--- src/rtl/tiny_cpu_pkg.sv ---
// Shared widths, opcode encoding and execute-stage state type for the tiny CPU.
package tiny_cpu_pkg;

   localparam int DATA_W = 8;
   localparam int ADDR_W = 3;

   typedef enum logic [3:0] {
      OP_NOP = 4'h0,
      OP_LD  = 4'h1,
      OP_ST  = 4'h2,
      OP_ADD = 4'h3,
      OP_SUB = 4'h4,
      OP_AND = 4'h5,
      OP_OR  = 4'h6,
      OP_XOR = 4'h7,
      OP_LDI = 4'h8,
      OP_ADC = 4'h9,
      OP_SHL = 4'hA,
      OP_SHR = 4'hB,
      OP_MUL = 4'hC
   } opcode_t;

   typedef enum logic [1:0] {
      IDLE = 2'd0,
      READ = 2'd1,
      EXEC = 2'd2,
      WB   = 2'd3
   } exec_state_t;

endpackage

--- src/rtl/alu_core.sv ---
// Combinational ALU for the execute stage: result, flags and update enables per opcode.
// Opcode C is an unsigned 8x8 multiply only when ALU_EXEC_MUL_EN is defined.
module alu_core
   import tiny_cpu_pkg::*;
(
   input  logic [3:0]        opcode,
   input  logic [DATA_W-1:0] acc,
   input  logic [DATA_W-1:0] operand,
   input  logic [DATA_W-1:0] imm,
   input  logic              carry,
   output logic [DATA_W-1:0] result,
   output logic [DATA_W-1:0] result_hi,
   output logic              carry_new,
   output logic              zero_new,
   output logic              carry_upd,
   output logic              acc_upd,
   output logic              wb,
   output logic              illegal
);

   logic [DATA_W:0] sum;
`ifdef ALU_EXEC_MUL_EN
   logic [2*DATA_W-1:0] prod;
`endif

   always_comb begin
      sum       = '0;
`ifdef ALU_EXEC_MUL_EN
      prod      = '0;
`endif
      result    = acc;
      result_hi = '0;
      carry_new = carry;
      carry_upd = 1'b0;
      acc_upd   = 1'b0;
      wb        = 1'b0;
      illegal   = 1'b0;
      case (opcode)
         OP_NOP: ;
         OP_LD: begin
            result  = operand;
            acc_upd = 1'b1;
         end
         OP_ST: wb = 1'b1;
         OP_ADD: begin
            sum       = {1'b0, acc} + {1'b0, operand};
            result    = sum[DATA_W-1:0];
            carry_new = sum[DATA_W];
            carry_upd = 1'b1;
            acc_upd   = 1'b1;
         end
         OP_SUB: begin
            // bit DATA_W of the widened difference is the borrow
            sum       = {1'b0, acc} - {1'b0, operand};
            result    = sum[DATA_W-1:0];
            carry_new = sum[DATA_W];
            carry_upd = 1'b1;
            acc_upd   = 1'b1;
         end
         OP_AND, OP_OR, OP_XOR: begin
            result    = (opcode == OP_AND) ? (acc & operand) :
                        (opcode == OP_OR)  ? (acc | operand) : (acc ^ operand);
            carry_new = 1'b0;
            carry_upd = 1'b1;
            acc_upd   = 1'b1;
         end
         OP_LDI: begin
            result  = imm;
            acc_upd = 1'b1;
         end
         OP_ADC: begin
            sum       = {1'b0, acc} + {1'b0, operand} + {{DATA_W{1'b0}}, carry};
            result    = sum[DATA_W-1:0];
            carry_new = sum[DATA_W];
            carry_upd = 1'b1;
            acc_upd   = 1'b1;
         end
         OP_SHL: begin
            result    = {acc[DATA_W-2:0], 1'b0};
            carry_new = acc[DATA_W-1];
            carry_upd = 1'b1;
            acc_upd   = 1'b1;
         end
         OP_SHR: begin
            result    = {1'b0, acc[DATA_W-1:1]};
            carry_new = acc[0];
            carry_upd = 1'b1;
            acc_upd   = 1'b1;
         end
`ifdef ALU_EXEC_MUL_EN
         OP_MUL: begin
            prod      = {{DATA_W{1'b0}}, acc} * {{DATA_W{1'b0}}, operand};
            result    = prod[DATA_W-1:0];
            result_hi = prod[2*DATA_W-1:DATA_W];
            carry_new = |prod[2*DATA_W-1:DATA_W];
            carry_upd = 1'b1;
            acc_upd   = 1'b1;
            wb        = 1'b1;
         end
`endif
         default: illegal = 1'b1;
      endcase
      zero_new = (result == '0);
   end

endmodule

--- src/rtl/alu_exec.sv ---
// Multi-cycle execute stage: accepts one decoded op, reads the register file, updates acc/flags
// and optionally writes back. ALU_EXEC_MUL_EN enables the MUL opcode (C) with a high-byte writeback.
//
// state | meaning
// IDLE  | ready for an op; handshake latches fields and the source address
// READ  | capture operand from the register file read port
// EXEC  | update acc/flags; ST/MUL go on to WB
// WB    | register file write of latched rd
module alu_exec
   import tiny_cpu_pkg::*;
(
   input  logic              clk_in,
   input  logic              reset_in,
   input  logic              op_valid_in,
   output logic              op_ready_out,
   input  logic [3:0]        opcode_in,
   input  logic [ADDR_W-1:0] rs_in,
   input  logic [ADDR_W-1:0] rd_in,
   input  logic [DATA_W-1:0] imm_in,
   output logic [ADDR_W-1:0] rf_read_addr_out,
   input  logic [DATA_W-1:0] rf_read_data_in,
   output logic [ADDR_W-1:0] rf_write_addr_out,
   output logic              rf_write_en_out,
   output logic [DATA_W-1:0] rf_write_data_out,
   output logic [DATA_W-1:0] acc_out,
   output logic              carry_out,
   output logic              zero_out,
   output logic              done_out,
   output logic              illegal_out
);

   exec_state_t       state_q, state_d;
   logic [3:0]        opcode_q;
   logic [ADDR_W-1:0] rs_q, rd_q;
   logic [DATA_W-1:0] imm_q, operand_q, acc_q, wdata_q;
   logic              carry_q, zero_q, done_q, illegal_q;

   logic [DATA_W-1:0] alu_result, alu_hi;
   logic              alu_carry, alu_zero, alu_carry_upd, alu_acc_upd, alu_wb, alu_illegal;

   alu_core u_alu_core (
      .opcode    (opcode_q),
      .acc       (acc_q),
      .operand   (operand_q),
      .imm       (imm_q),
      .carry     (carry_q),
      .result    (alu_result),
      .result_hi (alu_hi),
      .carry_new (alu_carry),
      .zero_new  (alu_zero),
      .carry_upd (alu_carry_upd),
      .acc_upd   (alu_acc_upd),
      .wb        (alu_wb),
      .illegal   (alu_illegal)
   );

   always_ff @(posedge clk_in or posedge reset_in) begin
      if (reset_in) state_q <= IDLE;
      else          state_q <= state_d;
   end

   always_comb begin
      state_d         = state_q;
      op_ready_out    = 1'b0;
      rf_write_en_out = 1'b0;
      case (state_q)
         IDLE: begin
            op_ready_out = 1'b1;
            if (op_valid_in) state_d = READ;
         end
         READ: state_d = EXEC;
         EXEC: state_d = alu_wb ? WB : IDLE;
         WB: begin
            rf_write_en_out = 1'b1;
            state_d         = IDLE;
         end
         default: state_d = IDLE;
      endcase
   end

   always_ff @(posedge clk_in or posedge reset_in) begin
      if (reset_in) begin
         opcode_q  <= '0;
         rs_q      <= '0;
         rd_q      <= '0;
         imm_q     <= '0;
         operand_q <= '0;
         acc_q     <= '0;
         wdata_q   <= '0;
         carry_q   <= 1'b0;
         zero_q    <= 1'b0;
         done_q    <= 1'b0;
         illegal_q <= 1'b0;
      end else begin
         done_q    <= 1'b0;
         illegal_q <= 1'b0;
         case (state_q)
            IDLE: begin
               if (op_valid_in) begin
                  opcode_q <= opcode_in;
                  rs_q     <= rs_in;
                  rd_q     <= rd_in;
                  imm_q    <= imm_in;
               end
            end
            READ: operand_q <= rf_read_data_in;
            EXEC: begin
               if (alu_acc_upd) begin
                  acc_q  <= alu_result;
                  zero_q <= alu_zero;
               end
               if (alu_carry_upd) carry_q <= alu_carry;
               // ST writes the pre-EXEC acc; MUL writes the product high byte
               wdata_q   <= (opcode_q == OP_MUL) ? alu_hi : acc_q;
               done_q    <= ~alu_wb;
               illegal_q <= alu_illegal;
            end
            WB: done_q <= 1'b1;
            default: ;
         endcase
      end
   end

   assign rf_read_addr_out  = rs_q;
   assign rf_write_addr_out = rd_q;
   assign rf_write_data_out = wdata_q;
   assign acc_out           = acc_q;
   assign carry_out         = carry_q;
   assign zero_out          = zero_q;
   assign done_out          = done_q;
   assign illegal_out       = illegal_q;

endmodule

--- config.mk ---
export PLATFORM = ihp-sg13g2
export DESIGN_NAME = alu_exec
export DESIGN_NICKNAME = d
export VERILOG_FILES = /design/src/rtl/tiny_cpu_pkg.sv /design/src/rtl/alu_core.sv /design/src/rtl/alu_exec.sv
export SDC_FILE = /design/constraint.sdc
export NUM_CORES = 1
export LEC_CHECK = 0
export BUFFER_PORTS_ARGS = -buffer_cell sg13g2_buf_2
export CELL_PAD_IN_SITES_DETAIL_PLACEMENT = 1
export CELL_PAD_IN_SITES_GLOBAL_PLACEMENT = 2
export CORE_MARGIN = 24
export CORE_UTILIZATION = 38
export CTS_BUF_LIST = sg13g2_buf_8
export CTS_CLUSTER_SIZE = 5
export DETAILED_ROUTE_END_ITERATION = 8
export HOLD_SLACK_MARGIN = 0.02
export PLACE_DENSITY = 0.87
export SYNTH_ARGS = -nofsm -noshare
export SYNTH_HDL_FRONTEND = slang
export SYNTH_SLANG_ARGS = --single-unit
--- constraint.sdc ---
create_clock -name clk_in -period 2.3 [get_ports clk_in]
set_input_delay 0.23 -clock clk_in [delete_from_list [all_inputs] [get_ports clk_in]]
set_output_delay 0.23 -clock clk_in [all_outputs]
set_load 0.02 [all_outputs]
==> results of run 1 <==
[Yosys cell counts (2+ instances only)]
cell       n
nand2_2    2
nor3_1     5
buf_8      9
buf_2     11
inv_1     23
a221oi_1  14
a21o_1    15
or2_1      4
buf_1     27
mux2_1    28
and4_2     3
nand2b_1  20
or2_2      2
buf_4      2
nand3b_1   6
mux2_2     2
and2_1    12
nand4_1    9
or3_1      2
nor2_1    23
nand2_1   38
xor2_1     7
nand3_1   26
a21oi_1   30
dfrbpq_1  48
or3_2      2
xnor2_1    6
o21ai_1   46
nor2b_1   13
a22oi_1   21
nor4_1     3
and3_1     7
[power breakdown]
group	internal [mW]	total [mW]	switching, mW
sequential	1.65	1.90	0.254
clock	0.288	0.503	0.215
combinational	1.11	2.72	1.61
total	3.04	5.13	2.08
[flip-flops by register name, indices dropped and copies added, names as in the netlist]
| signal | cells |
|---|---|
| done_out | 1 |
| state_q | 2 |
| operand_q | 8 |
| opcode_q | 4 |
| rf_read_addr_out | 3 |
| rf_write_data_out | 8 |
| acc_out | 8 |
| illegal_out | 1 |
| zero_out | 1 |
| carry_out | 1 |
| imm_q | 8 |
| rf_write_addr_out | 3 |
[routing by layer]
metal	wire length [um]	part of all wire [%]	up-vias
Metal1	-	-	1817
Metal3	7760	46	74
Metal5	0	0	-
Metal4	390	2.3	0
Metal2	8880	52	1726
[worst max-delay path: stages (launching register included)]
cell,delay [ns]
dfrbpq_1,0.24
buf_1,0.20
xor2_1,0.29
nand3_1,0.21
nand3b_1,0.18
a21oi_2,0.12
o21ai_1,0.18
mux2_1,0.18
nor4_2,0.17
nand4_1,0.13
o21ai_1,0.10
[layout make-up]
| cell class | count | area, sq um |
|---|---|---|
| clock buffer | 9 | 212 |
| fill | 1283 | 9920 |
| inverter | 23 | 125 |
| multi-input combinational | 351 | 3760 |
| sequential | 48 | 2350 |
| timing repair buffer | 100 | 836 |
[per-stage QoR]
step,worst slack (ns),cells,utilization (%),cell area (sq um),hold slack (ns)
finish,0.171,531,42.3,7290,0.217
global route,0.0149,531,42.3,7290,0.206
CTS,0.189,531,42.3,7290,0.204
detailed placement,0.215,522,41.1,7070,0.284
global placement,0.350,522,41.1,7070,0.282
floorplan,0.593,472,-,6820,0.291
[path summary, 6_finish.rpt]
| kind | startpoint | end | slack [ns] | cells past startpoint |
|---|---|---|---|---|
| worst max-delay path | acc_out[1] | zero_out | 0.17 | 10 |
| worst min-delay path | rf_read_data_in[3] | operand_q[3] | 0.22 | 3 |
| worst max register to register | acc_out[1] | zero_out | 0.17 | 10 |
| worst min register to register | zero_out | zero_out | 0.29 | 2 |
| max in group asynchronous | reset_in | zero_out | 1.34 | 4 |
| min in group asynchronous | reset_in | carry_out | 0.44 | 2 |
[cells by family after synthesis]
group | count (synthesis) | share of synthesized area [%]
buffers and inverters | 73 | 10.4
muxes | 31 | 8.59
xor gates and xnor gates | 13 | 2.77
DFF | 48 | 34.5
and+or+nand+nor | 180 | 24.3
AOI/OAI and AO/OA | 127 | 19.4
==> results.ini, run 1 <==
[synthesis]
synth.yosys.seq_area_share_pct = 34.5
synth.area.top_cells = dfrbpq_1, mux2_1, o21ai_1
syn_nets = 501
synth-main-ff-cell = dfrbpq_1
ys_seq_elements = 48
synth_top_area_cell = dfrbpq_1
syn_area_per_cell_sq_um = 14.4
yosys_warnings = 1
netlist.area_leader.share_pct = 34.5
synth_cells = 472
synth.distinct_cells = 38
netlist_area_sq_um = 6820

[sta]
post-route-min-period_ns = 2.13
skew_ns = 0.00561
hold_violations = 0
setup_viol = 0
max_freq_mhz = 470
drv_fanout = 0
rsz0062_at_grt = no
finalCritPeriodShare_pct = 92.6
worst_slew_pin_slew_ns = 0.481
fin_tns_setup_ns = 0
slew_headroom_pct = 80.8
slew_violations = 0

[global_route]
overflow = 0
grt_pass1_vias = 3769
grt_first_pass_wirelength_um = 26500
grt.busiest_layer = Metal2
grtUsagemetal3_pct = 11.4
grt_max_degree = 9
grtUsageTotal_pct = 6.95
metal2_usage_pct = 17.0
grt_antenna_before_repair = 0
metal4_usage_pct = 0

[drt]
postRouteAntennaNets = 0
drtPass1Iterations = 4
wl_um = 17000
vias = 3617
viasPerCell = 6.81
drcViolationCount = 0
wl_per_cell_um = 32.1
drtIter0Drc = 187

[placement]
dp_hpwl_um = 13900
place.port_buffers = 56
place_congestion = 0.492

[cells_and_area]
final_nets = 562
mostFrequentLayoutCell = buf_2
area_growth_pct = 6.84
diodes = 0
layout_common_cells = buf_2, dfrbpq_1, o21ai_1
layout-drive-gt1-share_pct = 16.0

[clock_tree]
path_clk_slew_ns = 0.03
hold_buffers = 0
numCtsBuffers = 9
cts.path.max_buffers = 2
cts_sinks = 48
htreeDepth = 3
cts_tree = built
cts.root.buffer_cell = buf_8
postCtsSetupBuffers = 0
cts-resized-gates = 0
clock_latency_ns = 0.18

[setup_path]
cp.required_ns = 2.34
crit_arrival_ns = 2.17
critical_path_class = flip-flop to flip-flop
worstPathMaxFanout = 8
endpoint_kind = flip-flop
worst_setup_path_start_kind = flip-flop

[floorplanning]
die_w_um = 182
die_h_um = 182
dieArea_sq_um = 33100
ios = 57
start_util_pct = 39.6
core_area_sq_um = 17200
tap_cells = 0
rows = 34

[min_path]
holdCritPathClass = input pin to flip-flop

[run_status]
outcome = completed

[run]
drv_cap = 0

[power]
vdd_drop_max_mv = 7.17
powerDensity_nw_per_um2 = 704
total_power_mw = 5.13
p_leak_nw = 599

(Power assumes the default switching activity.)
==> inputs of run 2 (changes only) <==
--- a/config.mk
+++ b/config.mk
@@ -10,10 +10,10 @@
 export CELL_PAD_IN_SITES_GLOBAL_PLACEMENT = 2
 export CORE_MARGIN = 24
-export CORE_UTILIZATION = 38
-export CTS_BUF_LIST = sg13g2_buf_8
+export CORE_UTILIZATION = 35
+export CTS_BUF_LIST = sg13g2_buf_2
 export CTS_CLUSTER_SIZE = 5
 export DETAILED_ROUTE_END_ITERATION = 8
 export HOLD_SLACK_MARGIN = 0.02
-export PLACE_DENSITY = 0.87
+export PLACE_DENSITY = 0.85
 export SYNTH_ARGS = -nofsm -noshare
 export SYNTH_HDL_FRONTEND = slang
==> constraint.sdc (replaced) <==
create_clock -name clk_in -period 1.9 [get_ports clk_in]
set_input_delay 0.19 -clock clk_in [delete_from_list [all_inputs] [get_ports clk_in]]
set_output_delay 0.19 -clock clk_in [all_outputs]
set_load 0.01 [all_outputs]
==> run 2 against run 1 <==
Effect of this change:
- critical path depth grew 2
- cell area grew 4.0%
- critical path type unchanged
- sequential share of layout area shrank 1.1 points
==> results.ini, run 2 (synthesis results as in run 1) <==
[placement]
dp_cells = 546  ; +4.6%
place.port_buffers = 56  ; unchanged
place_congestion = 0.505  ; +2.6%
dp_slack_ns = -0.0128  ; -0.228 ns
placed_area_sq_um = 7250  ; +2.5%
dp_hpwl_um = 14400  ; +3.6%

[floorplanning]
core_area_sq_um = 18900  ; +10%
die_h_um = 188  ; +3.1%
start_util_pct = 36.0  ; -3.6 points
dieArea_sq_um = 35200  ; +6.3%
ios = 57  ; unchanged
die_w_um = 188  ; +3.1%
tap_cells = 0  ; unchanged
rows = 36  ; +5.9%

[power]
p_leak_nw = 686  ; +15%
total_power_mw = 6.10  ; +19%
powerDensity_nw_per_um2 = 804  ; +14%
vdd_drop_max_mv = 8.59  ; +20%

[setup_path]
crit_arrival_ns = 2.01  ; -0.16 ns
cp.required_ns = 2.04  ; -0.30 ns
reg2reg_to = acc_out[5]
reg2regPathDepth = 12  ; +2
worstPathMaxFanout = 7  ; -1
worst_setup_path_start_kind = flip-flop
r2r_slack_ns = 0.03  ; -0.14 ns
critical_path_class = flip-flop to flip-flop
endpoint_kind = flip-flop
reg2reg_from = operand_q[1]

[clock_tree]
path_clk_slew_ns = 0.09  ; +0.06 ns
cts.root.buffer_cell = buf_2
cts_sinks = 48  ; unchanged
hold_buffers = 0  ; unchanged
htreeDepth = 3  ; unchanged
numCtsBuffers = 9  ; unchanged
clock_latency_ns = 0.27  ; +0.09 ns
cts.path.max_buffers = 2  ; unchanged
cts_tree = built

[sta]
max_freq_mhz = 534  ; +14%
setup_viol = 0  ; unchanged
skew_ns = 0.0213  ; +0.0157 ns
fin_tns_setup_ns = 0  ; unchanged
post-route-min-period_ns = 1.87  ; -0.257 ns
rsz0062_at_grt = yes
hold_violations = 0  ; unchanged
layout_setup_ws_ns = 0.0280  ; -0.143 ns
slew_violations = 0  ; unchanged
drv_fanout = 0  ; unchanged
finalCritPeriodShare_pct = 98.5  ; +6.0 points
worst_slew_pin_slew_ns = 0.343  ; -0.139 ns
slew_headroom_pct = 86.3  ; +5.5 points

[global_route]
grtUsageTotal_pct = 6.60  ; -0.34 points
grt_antenna_before_repair = 0  ; unchanged
grt_pass1_vias = 3909  ; +3.7%
overflow = 0  ; unchanged
grt_first_pass_wirelength_um = 27200  ; +2.7%
grt_max_degree = 9  ; unchanged

[drt]
drcViolationCount = 0  ; unchanged
viasPerCell = 6.58  ; -3.4%
wl_per_cell_um = 30.7  ; -4.1%
drtPass1Iterations = 4  ; unchanged
vias = 3822  ; +5.7%
drtIter0Drc = 246  ; +32%
postRouteAntennaNets = 0  ; unchanged
wl_um = 17900  ; +4.9%

[cells_and_area]
layout-drive-gt1-share_pct = 17.6  ; +1.5 points
final_cell_area_sq_um = 7580  ; +4.0%
area_growth_pct = 11.1
mostFrequentLayoutCell = buf_1
n_fill_cell = 1411  ; +10%
final_nets = 612  ; +8.9%
layout_common_cells = buf_1, buf_2, o21ai_1
diodes = 0  ; unchanged
final_cells = 581  ; +9.4%

[min_path]
min_to = operand_q[2]
hold_depth = 3  ; unchanged
holdCritPathClass = input pin to flip-flop
hold_start = rf_read_data_in[2]

[run]
drv_cap = 0  ; unchanged

[run_status]
outcome = completed

[run 2: metrics by stage]
stage | utilization, % | hold WS, ns
CTS | 38.8 | 0.0547
detailed placement | 38.3 | 0.290
global placement | 38.3 | 0.291
floorplan | - | 0.286
global route | 40.0 | 0.0431
finish | 40.0 | 0.0851
[run 2: repair_timing]
action / in CTS / in global routing
pin swaps: 1 / 21
endpoints found under the setup margin: 1 / 5
setup buffers: 0 / 26
gates resized for setup: 1 / 14
[run 2: area by class of cell]
| type | instances | area (sq um) | share of cell area [%] |
|---|---|---|---|
| Multi-Input combinational cell | 351 | 3790 | 50.0 |
| Sequential cell | 48 | 2360 | 31.1 |
| Timing Repair Buffer | 150 | 1220 | 16.1 |
| Inverter | 23 | 125 | 1.65 |
| Clock buffer | 9 | 81.6 | 1.08 |
[run 2: how the worst max path moves through the flow]
stage / end / slack (ns) / from
after CTS: acc_out[7] / 0.009 / acc_out[1]
after detailed placement: zero_out / -0.01 / acc_out[1]
after floorplan: zero_out / 0.24 / acc_out[1]
final: acc_out[5] / 0.03 / operand_q[1]
after global routing: acc_out[5] / -0.15 / operand_q[1]
after global placement: zero_out / 0.07 / acc_out[1]
[run 2: metal layers]
metal	vias to the layer above	routed length [um]	track usage, %
Metal5	-	33	0
Metal4	3	787	0.162
Metal3	105	8200	10.9
Metal2	1800	8840	15.9
Metal1	1914	-	-
[run 2: report_power, final]
group,switching [mW],internal (mW)
Sequential,0.292,1.99
Combinational,1.97,1.52
Clock,0.224,0.0945
[run 2: worst max-delay path: stages (launching register included)]
cell	delay [ns]
dfrbpq_2	0.24
buf_4	0.12
xor2_1	0.14
nand3_1	0.16
nand3b_1	0.17
a21oi_2	0.10
o21ai_1	0.15
buf_1	0.11
xnor2_1	0.09
a221oi_1	0.20
buf_1	0.12
buf_1	0.08
a21oi_1	0.07
